`src/rtl/flexbyte_stp_packer_if.sv`:
```
// Handshake bundle for flexbyte_stp_packer: a word-wide input stream and a
// block-wide output stream, each with valid/ready flow control.
// The packer uses the slave modport and the traffic source/sink uses master.
interface flexbyte_stp_packer_if #(
  parameter int NUM_BYTES_IN  = 4,
  parameter int NUM_BYTES_OUT = 16
);
  localparam int WORDS = NUM_BYTES_OUT / NUM_BYTES_IN;
  localparam int CW    = $clog2(WORDS + 1);

  logic                       in_valid;
  logic                       in_ready;
  logic [NUM_BYTES_IN*8-1:0]  in_data;
  logic                       in_last;
  logic                       out_valid;
  logic                       out_ready;
  logic [NUM_BYTES_OUT*8-1:0] out_data;
  logic [CW-1:0]              out_words;
  logic                       out_partial;

  modport master (
    output in_valid, in_data, in_last, out_ready,
    input  in_ready, out_valid, out_data, out_words, out_partial
  );

  modport slave (
    input  in_valid, in_data, in_last, out_ready,
    output in_ready, out_valid, out_data, out_words, out_partial
  );
endinterface

```
`src/rtl/flexbyte_stp_packer.sv`:
```
// Byte-oriented serial-to-parallel packer. Words of NUM_BYTES_IN bytes are
// shifted into an accumulator until WORDS of them form a block, or until a
// word flagged in_last closes a short block early. A completed block moves to
// a one-deep output register so the next block can fill while it waits.
// Short blocks are re-aligned so the first word sits in its nominal slot;
// the vacated slots are padded.
// Optional build macro: FLEXBYTE_STP_PAD_EN - pad bytes carry the PKCS#7
// value (number of pad bytes, mod 256) instead of 0x00.
module flexbyte_stp_packer #(
  parameter int MSB           = 1,
  parameter int NUM_BYTES_IN  = 4,
  parameter int NUM_BYTES_OUT = 16
) (
  input  logic                    clk,
  input  logic                    n_rst,
  input  logic                    clear,
  flexbyte_stp_packer_if.slave    bus
);
  localparam int IW    = NUM_BYTES_IN * 8;
  localparam int W     = NUM_BYTES_OUT * 8;
  localparam int WORDS = NUM_BYTES_OUT / NUM_BYTES_IN;
  localparam int CW    = $clog2(WORDS + 1);

  if ((NUM_BYTES_OUT <= NUM_BYTES_IN) || ((NUM_BYTES_OUT % NUM_BYTES_IN) != 0)) begin : g_bad_cfg
    $fatal(1, "flexbyte_stp_packer: NUM_BYTES_OUT must be a larger multiple of NUM_BYTES_IN");
  end

  typedef enum logic {FILL = 1'b0, STALL = 1'b1} state_t;

  state_t         state_reg, state_next;
  logic [W-1:0]   acc_reg, acc_next;
  logic [CW-1:0]  count_reg, count_next;
  logic [W-1:0]   out_data_reg, out_data_next;
  logic [CW-1:0]  out_words_reg, out_words_next;
  logic           out_partial_reg, out_partial_next;
  logic           out_valid_reg, out_valid_next;
  // word count and partial flag of a block parked in the accumulator
  logic [CW-1:0]  hold_words_reg, hold_words_next;
  logic           hold_partial_reg, hold_partial_next;

  logic           in_ready_int;
  logic           accept;
  logic           complete;
  logic           out_free;
  logic [CW-1:0]  n_words;
  logic [CW-1:0]  gap_words;
  logic [W-1:0]   shifted;
  logic [W-1:0]   aligned_raw;
  logic [W-1:0]   pad_fill;
  logic [W-1:0]   aligned;
  int             shift_amt;

  assign in_ready_int = (state_reg == FILL);
  assign accept       = bus.in_valid & in_ready_int & ~clear;
  assign n_words      = count_reg + CW'(1);
  assign gap_words    = CW'(WORDS) - n_words;
  assign complete     = accept & ((n_words == CW'(WORDS)) | bus.in_last);
  assign out_free     = ~out_valid_reg | bus.out_ready;

  // accumulator after taking the current word, in arrival order
  if (MSB != 0) begin : g_shift_msb
    assign shifted = {acc_reg[W-IW-1:0], bus.in_data};
  end else begin : g_shift_lsb
    assign shifted = {bus.in_data, acc_reg[W-1:IW]};
  end

  // move a short block so its first word lands in the nominal slot
  always_comb begin
    shift_amt = int'(gap_words) * IW;
    if (MSB != 0) aligned_raw = shifted << shift_amt;
    else          aligned_raw = shifted >> shift_amt;
  end

`ifdef FLEXBYTE_STP_PAD_EN
  logic [WORDS-1:0] pad_slot;
  logic [7:0]       pad_byte;

  assign pad_byte = 8'(int'(gap_words) * NUM_BYTES_IN);

  for (genvar gi = 0; gi < WORDS; gi++) begin : g_pad
    // slots left empty by the re-alignment shift
    if (MSB != 0) begin : g_low
      assign pad_slot[gi] = (CW'(gi) < gap_words);
    end else begin : g_high
      assign pad_slot[gi] = (CW'(gi) >= n_words);
    end
    assign pad_fill[gi*IW +: IW] = pad_slot[gi] ? {NUM_BYTES_IN{pad_byte}} : '0;
  end
`else
  assign pad_fill = '0;
`endif

  assign aligned = aligned_raw | pad_fill;

  // next-state and datapath decisions; clear overrides every handshake
  always_comb begin
    state_next        = state_reg;
    acc_next          = acc_reg;
    count_next        = count_reg;
    out_data_next     = out_data_reg;
    out_words_next    = out_words_reg;
    out_partial_next  = out_partial_reg;
    out_valid_next    = out_valid_reg;
    hold_words_next   = hold_words_reg;
    hold_partial_next = hold_partial_reg;

    if (clear) begin
      state_next        = FILL;
      acc_next          = '0;
      count_next        = '0;
      out_data_next     = '0;
      out_words_next    = '0;
      out_partial_next  = 1'b0;
      out_valid_next    = 1'b0;
      hold_words_next   = '0;
      hold_partial_next = 1'b0;
    end else begin
      if (out_valid_reg && bus.out_ready) begin
        out_valid_next = 1'b0;
      end

      case (state_reg)
        FILL: begin
          if (accept) begin
            if (complete) begin
              count_next = '0;
              if (out_free) begin
                out_data_next    = aligned;
                out_words_next   = n_words;
                out_partial_next = (n_words != CW'(WORDS));
                out_valid_next   = 1'b1;
                acc_next         = '0;
              end else begin
                acc_next          = aligned;
                hold_words_next   = n_words;
                hold_partial_next = (n_words != CW'(WORDS));
                state_next        = STALL;
              end
            end else begin
              acc_next   = shifted;
              count_next = n_words;
            end
          end
        end

        STALL: begin
          if (out_free) begin
            out_data_next    = acc_reg;
            out_words_next   = hold_words_reg;
            out_partial_next = hold_partial_reg;
            out_valid_next   = 1'b1;
            acc_next         = '0;
            count_next       = '0;
            state_next       = FILL;
          end
        end

        default: state_next = FILL;
      endcase
    end
  end

  // state and data registers with asynchronous reset
  always_ff @(posedge clk or negedge n_rst) begin
    if (!n_rst) begin
      state_reg        <= FILL;
      acc_reg          <= '0;
      count_reg        <= '0;
      out_data_reg     <= '0;
      out_words_reg    <= '0;
      out_partial_reg  <= 1'b0;
      out_valid_reg    <= 1'b0;
      hold_words_reg   <= '0;
      hold_partial_reg <= 1'b0;
    end else begin
      state_reg        <= state_next;
      acc_reg          <= acc_next;
      count_reg        <= count_next;
      out_data_reg     <= out_data_next;
      out_words_reg    <= out_words_next;
      out_partial_reg  <= out_partial_next;
      out_valid_reg    <= out_valid_next;
      hold_words_reg   <= hold_words_next;
      hold_partial_reg <= hold_partial_next;
    end
  end

  assign bus.in_ready    = in_ready_int;
  assign bus.out_valid   = out_valid_reg;
  assign bus.out_data    = out_data_reg;
  assign bus.out_words   = out_words_reg;
  assign bus.out_partial = out_partial_reg;
endmodule

```
`src/flat_wrapper.sv`:
```
// flat-port wrapper written by rule: the top's interface ports become plain ports
module flexbyte_stp_packer_flat 
#(
  parameter int MSB           = 1,
  parameter int NUM_BYTES_IN  = 4,
  parameter int NUM_BYTES_OUT = 16
)
  (clk, n_rst, clear, bus_in_valid, bus_in_data, bus_in_last, bus_out_ready, bus_in_ready, bus_out_valid, bus_out_data, bus_out_words, bus_out_partial);
  flexbyte_stp_packer_if #(.NUM_BYTES_IN(NUM_BYTES_IN), .NUM_BYTES_OUT(NUM_BYTES_OUT)) bus_i ();
  input  logic clk;
  input  logic n_rst;
  input  logic clear;
  input wire logic [$bits(bus_i.in_valid)-1:0] bus_in_valid;
  input wire logic [$bits(bus_i.in_data)-1:0] bus_in_data;
  input wire logic [$bits(bus_i.in_last)-1:0] bus_in_last;
  input wire logic [$bits(bus_i.out_ready)-1:0] bus_out_ready;
  output wire logic [$bits(bus_i.in_ready)-1:0] bus_in_ready;
  output wire logic [$bits(bus_i.out_valid)-1:0] bus_out_valid;
  output wire logic [$bits(bus_i.out_data)-1:0] bus_out_data;
  output wire logic [$bits(bus_i.out_words)-1:0] bus_out_words;
  output wire logic [$bits(bus_i.out_partial)-1:0] bus_out_partial;
  assign bus_i.in_valid = bus_in_valid;
  assign bus_i.in_data = bus_in_data;
  assign bus_i.in_last = bus_in_last;
  assign bus_i.out_ready = bus_out_ready;
  assign bus_in_ready = bus_i.in_ready;
  assign bus_out_valid = bus_i.out_valid;
  assign bus_out_data = bus_i.out_data;
  assign bus_out_words = bus_i.out_words;
  assign bus_out_partial = bus_i.out_partial;
  flexbyte_stp_packer #(.MSB(MSB), .NUM_BYTES_IN(NUM_BYTES_IN), .NUM_BYTES_OUT(NUM_BYTES_OUT)) u_core (.clk(clk), .n_rst(n_rst), .clear(clear), .bus(bus_i));
endmodule
```
`config.mk`:
```
export PLATFORM = asap7
export DESIGN_NAME = flexbyte_stp_packer_flat
export DESIGN_NICKNAME = d
export VERILOG_FILES = /design/src/rtl/flexbyte_stp_packer_if.sv /design/src/rtl/flexbyte_stp_packer.sv /design/src/flat_wrapper.sv
export SDC_FILE = /design/constraint.sdc
export NUM_CORES = 1
export LEC_CHECK = 0
export ABC_AREA = 1
export BUFFER_PORTS_ARGS = -buffer_cell BUFx2_ASAP7_75t_R
export CAP_MARGIN = 25
export CORE_AREA = 1.5 1.5 22.6 28.1
export CORNER = BC
export DETAILED_ROUTE_END_ITERATION = 12
export DIE_AREA = 0 0 24.1 29.6
export GPL_TIMING_DRIVEN = 0
export PLACE_DENSITY = 0.65
export REMOVE_ABC_BUFFERS = 1
export SLEW_MARGIN = 20
export SYNTH_ARGS = -nofsm -noshare
export SYNTH_HDL_FRONTEND = slang
export SYNTH_SLANG_ARGS = --single-unit
```
`constraint.sdc`:
```
# times in ps, capacitances in fF
create_clock -name clk -period 310 [get_ports clk]
set_input_delay 62 -clock clk [delete_from_list [all_inputs] [get_ports clk]]
set_output_delay 62 -clock clk [all_outputs]
set_load 1 [all_outputs]
```
# Yosys cells after proc, flatten, opt, wreduce, memory -nomap -nowiden
# Index checks and enable logic that the tools add are counted.
word_totals:
  ff_bits: 269
  input_bits: 38
  output_inout_bits: 134
  wordCells: 84
classes:
  n_addsub: 2
  eq_ne: 8
  n_shift: 1
  n_mux: 50
  bitwise_logic: 8
  reduce_logical: 6
op_table:
  columns: ["operator", "count"]
  rows:
  - ["$mux 128", 10]
  - ["$pmux 128 s2", 2]
  - ["$shl 128x8->128", 1]
  - ["$mux 3", 14]
  - ["$mux 1", 19]
  - ["$ne 3x3->1 const B", 5]
  - ["$pmux 3 s2", 2]
  - ["$reduce_and 4->1", 2]
  - ["$pmux 1 s2", 3]
  - ["$ne 2x2->1 const B", 2]
  - ["$reduce_bool 2->1", 2]
  - ["$add 3x1->3 const B", 1]
  - ["$and 1x1->1", 3]
  - ["$eq 3x3->1 const B", 1]
  - ["$not 1->1", 3]
  - ["$sub 3x3->3 const A", 1]
  - ["$or 1x1->1", 2]
  - ["$reduce_and 2->1", 1]
  - ["$logic_and 1x1->1", 1]

# Depth between registers and ports, before layout
# Gate-level depths: netlist of run 1.
logic_depth:
  depth_word: 8
  ltp_mapped: 9
  mapped_depth_nobuf: 7

# Least setup slack after synthesis of run 1
# No wires, ideal clock.
synth_timing:
  kind: "in2reg"
  start: "input port clear"
  end: "register u_core.acc_reg[118]"
  setup_time_ps: 15.0
  t_arrival_ps: 204.2
  required_ps: 295.0
  slack_ps: 90.8
  stages: 8
  path_buffers: 2
  cell_sequence: "INVx1 AND2x2 NAND2x1 NAND2x2 BUFx2 BUFx2 AOI21x1 NAND2x1"
synth_via:
  elab_chain_cells: 7
  elab_cells_between_ends: 10
  classes_between: "eq/ne (2); mux (4); bitwise (3); reduce/logical (1)"
synth_lines:
  columns: ["element", "line", "source"]
  rows:
  - ["start, declared", "flat_wrapper.sv:12", "input logic clear;"]
  - ["$not 1->1", "flexbyte_stp_packer.sv:54", "assign accept = bus.in_valid & in_ready_int & ~clear;"]
  - ["$and 1x1->1", "flexbyte_stp_packer.sv:54", null]
  - ["$and 1x1->1", "flexbyte_stp_packer.sv:57", "assign complete = accept & ((n_words == CW'(WORDS)) | bus.in_last);"]
  - ["$mux 128", "flexbyte_stp_packer.sv:125", "if (complete) begin"]
  - ["$mux 128", "flexbyte_stp_packer.sv:124", "if (accept) begin"]
  - ["$pmux 128 s2", "flexbyte_stp_packer.sv:122", "case (state_reg)"]
  - ["$mux 128", "flexbyte_stp_packer.sv:107", "if (clear) begin"]
  - ["end signal, assigned", "flexbyte_stp_packer.sv:177", "acc_reg <= acc_next;"]
  - ["end, declared", "flexbyte_stp_packer.sv:31", "logic [W-1:0] acc_reg, acc_next;"]
# Parallel ways exist; a longest one is shown, timed or not. The select of a mux whose other input is x is not followed.
# A chain may end at the register's enable or synchronous reset.

# Final worst setup path of run 1
layout_timing:
  start: "register u_core.state_reg"
  end: "output port bus_in_ready"
layout_via:
  elab_chain_cells: 1
layout_lines:
  columns: ["element", "line", "source"]
  rows:
  - ["start, declared", "flexbyte_stp_packer.sv:30", "state_t state_reg, state_next;"]
  - ["start signal, assigned", "flexbyte_stp_packer.sv:176", "state_reg <= state_next;"]
  - ["$not 1->1", "flexbyte_stp_packer.sv:53", "assign in_ready_int = (state_reg == FILL);"]
  - ["end, declared", "flat_wrapper.sv:17", "output wire logic [$bits(bus_i.in_ready)-1:0] bus_in_ready;"]
# Every way passes these cells.

==> results of run 1 <==
[repair_timing]
action / CTS / global route
cloned: 1 / 3
endpoints found under the hold margin: 0 / 3
hold buffers: 0 / 1
endpoints found under the setup margin: 266 / 166
resized for setup: 8 / 16
pin swaps: 5 / 3
setup buffers: 10 / 21
[metal layers]
layer | share of wire, % | vias up | wire (um)
M4 | 8.7 | 131 | 546
M2 | 37 | 11060 | 2347
M6 | 0 | 0 | 0
M7 | 0 | - | 0
M5 | 2.6 | 2 | 163
M3 | 51 | 1015 | 3233
M1 | - | 7291 | -
[cell families (layout without fill, tap and decap cells)]
logic type | Yosys count | after routing | share of synthesized area [%]
other | 1 | 269 | 0.01621
AOI/OAI and AO/OA | 610 | 610 | 26.51
buffers and inverters | 488 | 643 | 9.829
and+or+nand+nor | 788 | 788 | 25.79
DFF | 269 | 269 | 37.79
xor gates and xnor gates | 1 | 1 | 0.05944
[per-stage QoR]
stage	utilization [%]	setup TNS, ps
global placement	51.67	-513162
floorplan	-	-342355
CTS	56.61	-4.323
global route	57.11	-0.2232
finish	57.11	0
detailed placement	55.34	-17591
[cell type report]
class / instances / area (um2)
Timing Repair Buffer: 280 / 36.01
Tie cell: 269 / 11.77
Inverter: 337 / 15.08
Tap cell: 196 / 5.715
Multi-Input combinational cell: 1399 / 141.8
Sequential cell: 269 / 102.0
Fill cell: 3067 / 239.0
Clock buffer: 22 / 5.482
Timing Repair inverter: 1 / 0.1166
Clock inverter: 3 / 0.2624
[how the worst max path moves through the flow]
| stage | endpoint | start | slack [ps] |
|---|---|---|---|
| final | bus_in_ready | u_core.state_reg | 6 |
| after detailed placement | u_core.acc_reg[78] | clear | -98 |
| after global placement | u_core.bus.out_data[46] | u_core.state_reg | -1967 |
| after CTS | u_core.bus.out_data[14] | u_core.state_reg | -0.9 |
| after global routing | bus_in_ready | u_core.state_reg | -0.2 |
| after floorplan | u_core.bus.out_data[33] | u_core.state_reg | -1414 |
[synthesized netlist by cell type (all sizes together)]
cell / n
AOI21: 227
DFFASRHQN: 269
OAI22: 32
XOR2: 1
BUF: 151
INV: 337
AOI22: 32
OR2: 1
OAI21: 264
OA21: 2
AND2: 34
AND3: 1
AO22: 2
NOR2: 350
TIEHI: 1
OR4: 32
AO21: 51
NAND2: 369
NAND3: 1
[report_power, final]
group / switching [W] / internal [W] / leakage [nW]
clock network: 0.000478 / 0.000493 / 5.54
logic: 0.000354 / 0.000201 / 142
registers: 0.0000349 / 0.000809 / 27.3
total: 0.000867 / 0.00150 / 175
[tightest hold or removal path, stage by stage]
cell and delay (ps):
BUFx2 14, AOI22x1 8, OAI21x1 7
==> flow_metrics.env, run 1 <==
export IMPL_fin_crit_sh_pct=98.19
export IMPL_leakage_nw=174.7
export IMPL_synth_top_cell_area_share_pct=37.79
export IMPL_r2r_start="u_core.state_reg"
export IMPL_use_m3_pct=22.48
export IMPL_critical_path_class="register to primary output"
export IMPL_grt_total_usage_pct=10.44
export IMPL_wl_per_cell_um=2.266
export IMPL_min_path_type="input port to register"
export IMPL_cpLargestDelayFamily="buffers and inverters"
export IMPL_clock_latency_ps=66
export IMPL_critPathLaunchType="register"
export IMPL_yosysSeqAreaShare_pct=37.79
export IMPL_io_pins=172
export IMPL_slowest_stage="DFFASRHQNx1"
export IMPL_regToRegSetupSlack_ps=12
export IMPL_slew_headroom_pct=36.65
export IMPL_crit_arrival_ps=242
export IMPL_syn_inst=2157
export IMPL_avgViaCountPerCell=7.024
export IMPL_cp_common_cell="BUFx12f"
export IMPL_r2r_cells=12
export IMPL_syn_avg_cell_area_um2=0.1251
export IMPL_drt_pre_antenna_iters=4
export IMPL_grt_pass1_vias=17810
export IMPL_powerDensity_mw_per_mm2=7446
export IMPL_dp_cells=2716
export IMPL_cts_path_max_buffers=3
export IMPL_postRouteWirelength_mm=6.290
export IMPL_clock_sinks=269
export IMPL_final_common_cell="NAND2x1"
export IMPL_hold_slack_ps=9.714
export IMPL_crit_chain="BUFx10 > BUFx3 > BUFx12f > BUFx12f > BUFx16f > BUFx2"
export IMPL_hold_violations=0
export IMPL_drv_cap=0
export IMPL_ctsHtreeMaxLevel=1
export IMPL_drive_gt1_share_pct=13.95
export IMPL_grt_busiest_layer="M2"
export IMPL_via_count=19500
export IMPL_synth_area_um2=269.8
export IMPL_yosysTopAreaCell="DFFASRHQNx1"
export IMPL_setup_viol=0
export IMPL_dp_slack_ps=-97.98
export IMPL_holdPathStages=3
export IMPL_die_y_um=29.60
export IMPL_fin_nets=2611
export IMPL_cp_required_ps=248
export IMPL_min_period_ps=304.4
export IMPL_dp_hpwl_mm=4.367
export IMPL_antennaDiodeCount=0
export IMPL_reg2reg_to="u_core.bus.out_data[38]"
export IMPL_fin_skew_ps=7.399
export IMPL_die_area_um2=713.4
export IMPL_worst_slew_pin_slew_ps=202.7
export IMPL_status="completed"
export IMPL_cp_num_cells=6
export IMPL_synth_cell_types=24
export IMPL_yosysWarnings=1
export IMPL_ys_top_cells_by_area="DFFASRHQNx1 38%, NAND2x1 12%, OAI21x1 11%"
export IMPL_gp_congestion=0.5342
export IMPL_syn_to_final_growth_pct=17.94
export IMPL_route_detailed_drc=0
export IMPL_layoutNonFillerInstCount=2776
export IMPL_min_from="bus_in_data[10]"
export IMPL_critPathMaxFanout=14
export IMPL_endpoint_kind="primary output"
export IMPL_grt_max_degree=77
export IMPL_cp_slowest_stage_delay_ps=46
export IMPL_fp_dieW_um=24.10
export IMPL_initial_core_util_pct=48.42
export IMPL_finalWorstSetupSlack_ps=5.606
export IMPL_row_count=98
export IMPL_antenna_left=0
export IMPL_cts_tree="built"
export IMPL_core_area_um2=557.2
export IMPL_port_buffers=171
export IMPL_most_common_layout_cells="366 x NAND2x1, 344 x NOR2x1, 331 x INVx1"
export IMPL_drt_iter0_markers=319
export IMPL_cts_buffers=16
export IMPL_synth_seq_cells=269
export IMPL_grt_overflow=0
export IMPL_grt_pass1_wl_mm=9.743
export IMPL_power_ir_vdd_worst_v=0.005800
export IMPL_cp_num_buf_inv=6
export IMPL_hold_end="u_core.bus.out_data[10]"
export IMPL_place_area_um2=308.4
export IMPL_path_clk_slew_ps=14
export IMPL_grt_util_m2_pct=24.52
export IMPL_cts_root_buffer="BUFx8"
export IMPL_total_power_w=0.002370
export IMPL_max_freq_mhz=3285
export IMPL_grt_use_m4_pct=1.923
export IMPL_maxSlewViolCount=0
export IMPL_stdcell_area_um2=318.2
(Power assumes the default switching activity.)
==> run 2, diff against run 1 <==
==> constraint.sdc (replaced) <==
# times in ps, capacitances in fF
create_clock -name clk -period 380 [get_ports clk]
set_input_delay 76 -clock clk [delete_from_list [all_inputs] [get_ports clk]]
set_output_delay 76 -clock clk [all_outputs]
set_load 1 [all_outputs]
==> flow_metrics.env, run 2 (synthesis gave the netlist of run 1 again) <==
export IMPL_gp_congestion=0.5342
export IMPL_final_common_cell="NAND2x1"
export IMPL_cts_tree="built"
export IMPL_regToRegSetupSlack_ps=22
export IMPL_via_count=19400
export IMPL_critical_path_class="register to register"
export IMPL_ctsHtreeMaxLevel=1
export IMPL_max_freq_mhz=2796
export IMPL_grt_max_degree=77
export IMPL_r2r_cells=11
export IMPL_power_frac_seq_pct=35.8
export IMPL_multi_input_area_um2=141.8
export IMPL_leakage_nw=170.4
export IMPL_reg2reg_to="u_core.acc_reg[5]"
export IMPL_drt_pre_antenna_iters=4
export IMPL_fin_nets=2583
export IMPL_power_ir_vdd_worst_v=0.004704
export IMPL_drv_cap=0
export IMPL_most_common_layout_cells="366 x NAND2x1, 345 x NOR2x1, 332 x INVx1"
export IMPL_io_pins=172
export IMPL_drt_iter0_markers=347
export IMPL_dp_cells=2716
export IMPL_maxSlewViolCount=0
export IMPL_dp_hpwl_mm=4.367
export IMPL_fin_skew_ps=7.991
export IMPL_endpoint_kind="register"
export IMPL_die_y_um=29.60
export IMPL_antennaDiodeCount=0
export IMPL_grt_pass1_vias=17780
export IMPL_initial_core_util_pct=48.42
export IMPL_clkPwrFrac_pct=41.2
export IMPL_seqCellArea_um2=102.0
export IMPL_cts_path_max_buffers=3
export IMPL_internal_power_w=0.001220
export IMPL_cp_required_ps=431
export IMPL_worst_slew_pin_slew_ps=208.5
export IMPL_layoutNonFillerInstCount=2748
export IMPL_clock_sinks=269
export IMPL_dp_slack_ps=-41.98
export IMPL_core_area_um2=557.2
export IMPL_grt_overflow=0
export IMPL_clock_latency_ps=67
export IMPL_drive_gt1_share_pct=12.93
export IMPL_setup_viol=0
export IMPL_slew_headroom_pct=34.85
export IMPL_critPathLaunchType="register"
export IMPL_die_area_um2=713.4
export IMPL_cp_endpoint="u_core.acc_reg[5]"
export IMPL_row_count=98
export IMPL_critPathMaxFanout=34
export IMPL_hold_violations=0
export IMPL_port_buffers=171
export IMPL_swShare_pct=36.61
export IMPL_path_clk_slew_ps=16
export IMPL_r2r_start="u_core.state_reg"
export IMPL_comb_power_share_pct=23.0
export IMPL_grt_pass1_wl_mm=9.676
export IMPL_avgViaCountPerCell=7.061
export IMPL_min_path_type="input port to asynchronous set/reset pin"
export IMPL_finalWorstSetupSlack_ps=22.40
export IMPL_crit_path_start="u_core.state_reg"
export IMPL_min_period_ps=357.6
export IMPL_crit_arrival_ps=409
export IMPL_powerDensity_mw_per_mm2=6112
export IMPL_rsz0062_at_grt="no"
export IMPL_fin_crit_sh_pct=94.10
export IMPL_power_switching_w=0.0007046
export IMPL_postRouteWirelength_mm=6.207
export IMPL_place_area_um2=308.4
export IMPL_fp_dieW_um=24.10
export IMPL_antenna_left=0
export IMPL_hold_slack_ps=14.78
export IMPL_stdcell_area_um2=314.8
export IMPL_n_fill_cell=3065
export IMPL_cts_buffers=16
export IMPL_cts_root_buffer="BUFx8"
export IMPL_post_route_util_pct=56.50
export IMPL_route_detailed_drc=0
export IMPL_status="completed"
export IMPL_wl_per_cell_um=2.259
export IMPL_syn_to_final_growth_pct=16.69
export IMPL_grt_total_usage_pct=10.36
run 2: cell count changes in the layout (fill, tap and decap cells not counted), sizes merged:
cell and delta:
BUF -27, INV -1
run 2: through the flow:
stage / total power [W] / setup TNS, ps
5_1_grt: 0.001990 / 0
6_report: 0.001924 / 0
2_1_floorplan: 0.001010 / -323469
3_3_place_gp: 0.001132 / -479212
4_1_cts: 0.001936 / 0
3_5_place_dp: 0.001147 / -3082
run 2: worst min path at each step:
| stage | slack (ps) | depth (start not counted) | end |
|---|---|---|---|
| 2_1_floorplan | 36 | 1 | u_core.hold_words_reg[2] |
| 3_3_place_gp | 37 | 1 | u_core.hold_words_reg[1] |
| 3_5_place_dp | 38 | 1 | u_core.hold_words_reg[0] |
| 4_1_cts | 15 | 1 | u_core.bus.out_data[107] |
| 5_1_grt | 9 | 1 | u_core.acc_reg[107] |
| 6_report | 15 | 1 | u_core.bus.out_data[107] |
run 2: area by class of cell:
class	count	area share [%]
Clock buffer	22	1.741
Clock inverter	3	0.08336
Inverter	337	4.733
Multi-Input combinational cell	1399	45.03
Sequential cell	269	32.39
Tap cell	196	1.815
Tie cell	269	3.737
Timing Repair Buffer	253	10.48
run 2: metal layers:
layer  track usage, %  vias to the layer above  wire, um
M1                  -                     7235         -
M2              24.35                    11010      2330
M3              22.33                     1030      3202
M4              1.885                      127       521
M5              1.687                        2       152
M6                  0                        0         0
M7                  0                        -         0
run 2: power by group through the flow:
stage | combinational (W) | sequential (W) | clock (W)
2_1_floorplan | 0.000295 | 0.000715 | 0
3_3_place_gp | 0.000409 | 0.000723 | 0
3_5_place_dp | 0.000441 | 0.000706 | 0
4_1_cts | 0.000442 | 0.000691 | 0.000803
5_1_grt | 0.000464 | 0.000691 | 0.000834
6_report | 0.000442 | 0.000690 | 0.000792
run 2: timing repair:
| action | in CTS | in global routing |
|---|---|---|
| setup endpoints to repair | 74 | 57 |
| setup buffers | 1 | 6 |
| hold buffers | 0 | 0 |
| pin swaps | 0 | 3 |
| cloned | 0 | 0 |
| gates resized for setup | 0 | 2 |
run 2: critical path: stages (launching register included):
cell,delay [ps]
DFFASRHQNx1,46
BUFx10,22
BUFx10,21
INVx4,19
BUFx16f,28
NOR2x1,21
NAND2x1,16
NAND2x2,27
BUFx16f,25
INVx3,24
BUFx16f,28
OAI22x1,17
==> run 3, diff against run 2 <==
--- a/config.mk
+++ b/config.mk
@@ -5,13 +5,12 @@
 export SDC_FILE = /design/constraint.sdc
 export NUM_CORES = 1
 export LEC_CHECK = 0
-export ABC_AREA = 1
 export BUFFER_PORTS_ARGS = -buffer_cell BUFx2_ASAP7_75t_R
 export CAP_MARGIN = 25
-export CORE_AREA = 1.5 1.5 22.6 28.1
+export CORE_AREA = 1.5 1.5 21.2 26.3
 export CORNER = BC
 export DETAILED_ROUTE_END_ITERATION = 12
-export DIE_AREA = 0 0 24.1 29.6
+export DIE_AREA = 0 0 22.7 27.8
 export GPL_TIMING_DRIVEN = 0
 export PLACE_DENSITY = 0.65
 export REMOVE_ABC_BUFFERS = 1
==> flow_metrics.env, run 3 <==
export IMPL_powerDensity_mw_per_mm2=6923
export IMPL_path_clk_slew_ps=16
export IMPL_yosysMostFrequentCell="DFFASRHQNx1"
export IMPL_yosysWarnings=1
export IMPL_async_flop_share_pct=100.0
export IMPL_grt_pass1_wl_mm=9.617
export IMPL_netlist_top_cells_count="269 x DFFASRHQNx1, 267 x INVx1, 157 x AO32x1"
export IMPL_antennaDiodeCount=0
export IMPL_clock_sinks=269
export IMPL_yosysTopAreaCell="DFFASRHQNx1"
export IMPL_yosysSeqAreaShare_pct=43.48
export IMPL_gp_congestion=0.5580
export IMPL_cp_slowest_stage_delay_ps=48
export IMPL_rsz0062_at_grt="no"
export IMPL_finalWorstSetupSlack_ps=11.10
export IMPL_grt_max_degree=96
export IMPL_fin_nets=2005
export IMPL_cts_root_buffer="BUFx8"
export IMPL_cp_num_buf_inv=8
export IMPL_synth_top_cell_area_share_pct=43.48
export IMPL_cp_required_ps=436
export IMPL_drt_iter0_markers=529
export IMPL_worst_slew_pin_slew_ps=250.6
export IMPL_hold_violations=0
export IMPL_max_freq_mhz=2711
export IMPL_dp_hpwl_mm=4.072
export IMPL_io_pins=172
export IMPL_cts_tree="built"
export IMPL_die_area_um2=631.1
export IMPL_cp_common_cell="BUFx16f"
export IMPL_cpLargestDelayFamily="buffers and inverters"
export IMPL_endpoint_kind="register"
export IMPL_syn_to_final_growth_pct=14.73
export IMPL_dp_slack_ps=-55.85
export IMPL_drt_pre_antenna_iters=4
export IMPL_via_count=18710
export IMPL_post_route_util_pct=55.72
export IMPL_cts_hold_buffers_added=0
export IMPL_synth_area_um2=234.5
export IMPL_r2r_cells=11
export IMPL_drv_cap=0
export IMPL_postRouteWirelength_mm=6.534
export IMPL_setup_viol=0
export IMPL_avgViaCountPerCell=8.664
export IMPL_critical_path_class="register to register"
export IMPL_min_path_type="input port to asynchronous set/reset pin"
export IMPL_slowest_stage="DFFASRHQNx1"
export IMPL_leakage_nw=141.1
export IMPL_slew_headroom_pct=21.70
export IMPL_clkPwrFrac_pct=45.2
export IMPL_comb_power_share_pct=20.3
export IMPL_port_buffers=171
export IMPL_syn_inst=1613
export IMPL_power_switching_w=0.0006598
export IMPL_swShare_pct=35.42
export IMPL_grt_overflow=0
export IMPL_die_y_um=27.80
export IMPL_cts_path_max_buffers=3
export IMPL_grt_total_usage_pct=11.96
export IMPL_reg2reg_to="u_core.acc_reg[86]"
export IMPL_row_count=91
export IMPL_ctsHtreeMaxLevel=1
export IMPL_maxSlewViolCount=0
export IMPL_crit_arrival_ps=425
export IMPL_total_power_w=0.001863
export IMPL_min_period_ps=368.9
export IMPL_critPathLaunchType="register"
export IMPL_power_ir_vdd_worst_v=0.003557
export IMPL_regToRegSetupSlack_ps=11
export IMPL_internal_power_w=0.001203
export IMPL_route_detailed_drc=0
export IMPL_drive_gt1_share_pct=26.96
export IMPL_fin_crit_sh_pct=97.08
export IMPL_syn_avg_cell_area_um2=0.1454
export IMPL_fp_dieW_um=22.70
export IMPL_core_area_um2=482.9
export IMPL_synthFlopType="DFFASRHQNx1"
export IMPL_most_common_layout_cells="269 x DFFASRHQNx1, 269 x TIEHIx1, 264 x INVx1"
export IMPL_r2r_start="u_core.state_reg"
export IMPL_cts_buffers=16
export IMPL_status="completed"
export IMPL_synth_seq_cells=269
export IMPL_synth_cell_types=36
export IMPL_antenna_left=0
export IMPL_grt_pass1_vias=16380
export IMPL_power_frac_seq_pct=34.5
export IMPL_crit_chain="BUFx12 > INVx3 > BUFx16f > BUFx16f > OAI21x1 > BUFx12 > BUFx6f > AND2x4 > BUFx16f > BUFx12f > AO222x2"
export IMPL_initial_core_util_pct=48.57
export IMPL_fin_skew_ps=6.317
export IMPL_clock_latency_ps=67
export IMPL_ys_top_cells_by_area="DFFASRHQNx1 43%, AO32x1 7.8%, AO222x2 7.0%"
export IMPL_wl_per_cell_um=3.026
export IMPL_n_fill_cell=2577
export IMPL_critPathMaxFanout=34
-- run 3: changes by cell type after synthesis, sizes merged, moves of 38 or more --
cell / previous run / this run
AO222: 0 / 94
AO32: 0 / 157
OA21: 2 / 40
NAND2: 369 / 135
OAI21: 264 / 36
AO21: 51 / 138
NOR2: 350 / 8
AOI21: 227 / 7
INV: 337 / 268
-- run 3: cells by family (layout without fill, tap and decap cells) --
| logic type | count (synthesis) | count (layout) | share of synthesized area [%] |
|---|---|---|---|
| DFF | 269 | 269 | 43.48 |
| and+or+nand+nor | 326 | 327 | 13.45 |
| other | 1 | 269 | 0.01865 |
| buffers and inverters | 433 | 528 | 11.63 |
| AOI/OAI and AO/OA | 582 | 582 | 31.29 |
| xor gates and xnor gates | 2 | 2 | 0.1368 |
-- run 3: power groups by stage --
stage	logic [W]	clock network, W	registers, W
after floorplan	0.000254	0	0.000675
after CTS	0.000374	0.000847	0.000645
after global placement	0.000354	0	0.000682
final	0.000377	0.000842	0.000643
after global routing	0.000392	0.000877	0.000644
after detailed placement	0.000373	0	0.000660
-- run 3: how the worst max path moves through the flow --
| stage | startpoint | end | slack, ps | cells past startpoint |
|---|---|---|---|---|
| floorplan | u_core.state_reg | u_core.acc_reg[100] | -616 | 4 |
| global placement | u_core.state_reg | u_core.acc_reg[92] | -1194 | 4 |
| detailed placement | u_core.state_reg | u_core.acc_reg[86] | -56 | 11 |
| CTS | u_core.count_reg[1] | u_core.acc_reg[34] | 2 | 8 |
| global route | u_core.state_reg | u_core.acc_reg[86] | 5 | 11 |
| finish | u_core.state_reg | u_core.acc_reg[86] | 11 | 11 |
-- run 3: layout make-up --
type	instances	area (um2)	share of cell area (%)
clock buffer	22	5.745	2.135
clock inverter	6	0.8311	0.3088
inverter	268	11.85	4.405
multi-input combinational	911	105.7	39.28
sequential	269	102.0	37.89
tap	182	5.307	1.972
tie	269	11.77	4.372
timing repair buffer	232	25.92	9.633
-- run 3: per-stage QoR --
step           cell area (um2)  hold slack [ps]  cells  TNS [ps]
2_1_floorplan            230.8            37.37   1716   -149179
3_3_place_gp             248.5            38.56   2069   -285754
3_5_place_dp             262.0            38.67   2127     -3441
4_1_cts                  268.9            8.273   2157         0
5_1_grt                  269.1            7.187   2159         0
6_report                 269.1            9.503   2159         0
-- run 3: layer usage --
metal  global-route usage, %  wire length [um]
M2                     28.72              2282
M3                     24.76              3228
M4                     2.691               845
M5                     2.189               174
M6                   0.04941                 2
M7                         0                 0
-- run 3: repair_timing --
action,CTS,global route
setup buffers,2,1
endpoints found under the setup margin,96,69
cloned,0,1
hold endpoints to repair,0,0
gates resized for setup,3,0
pin swaps,1,0
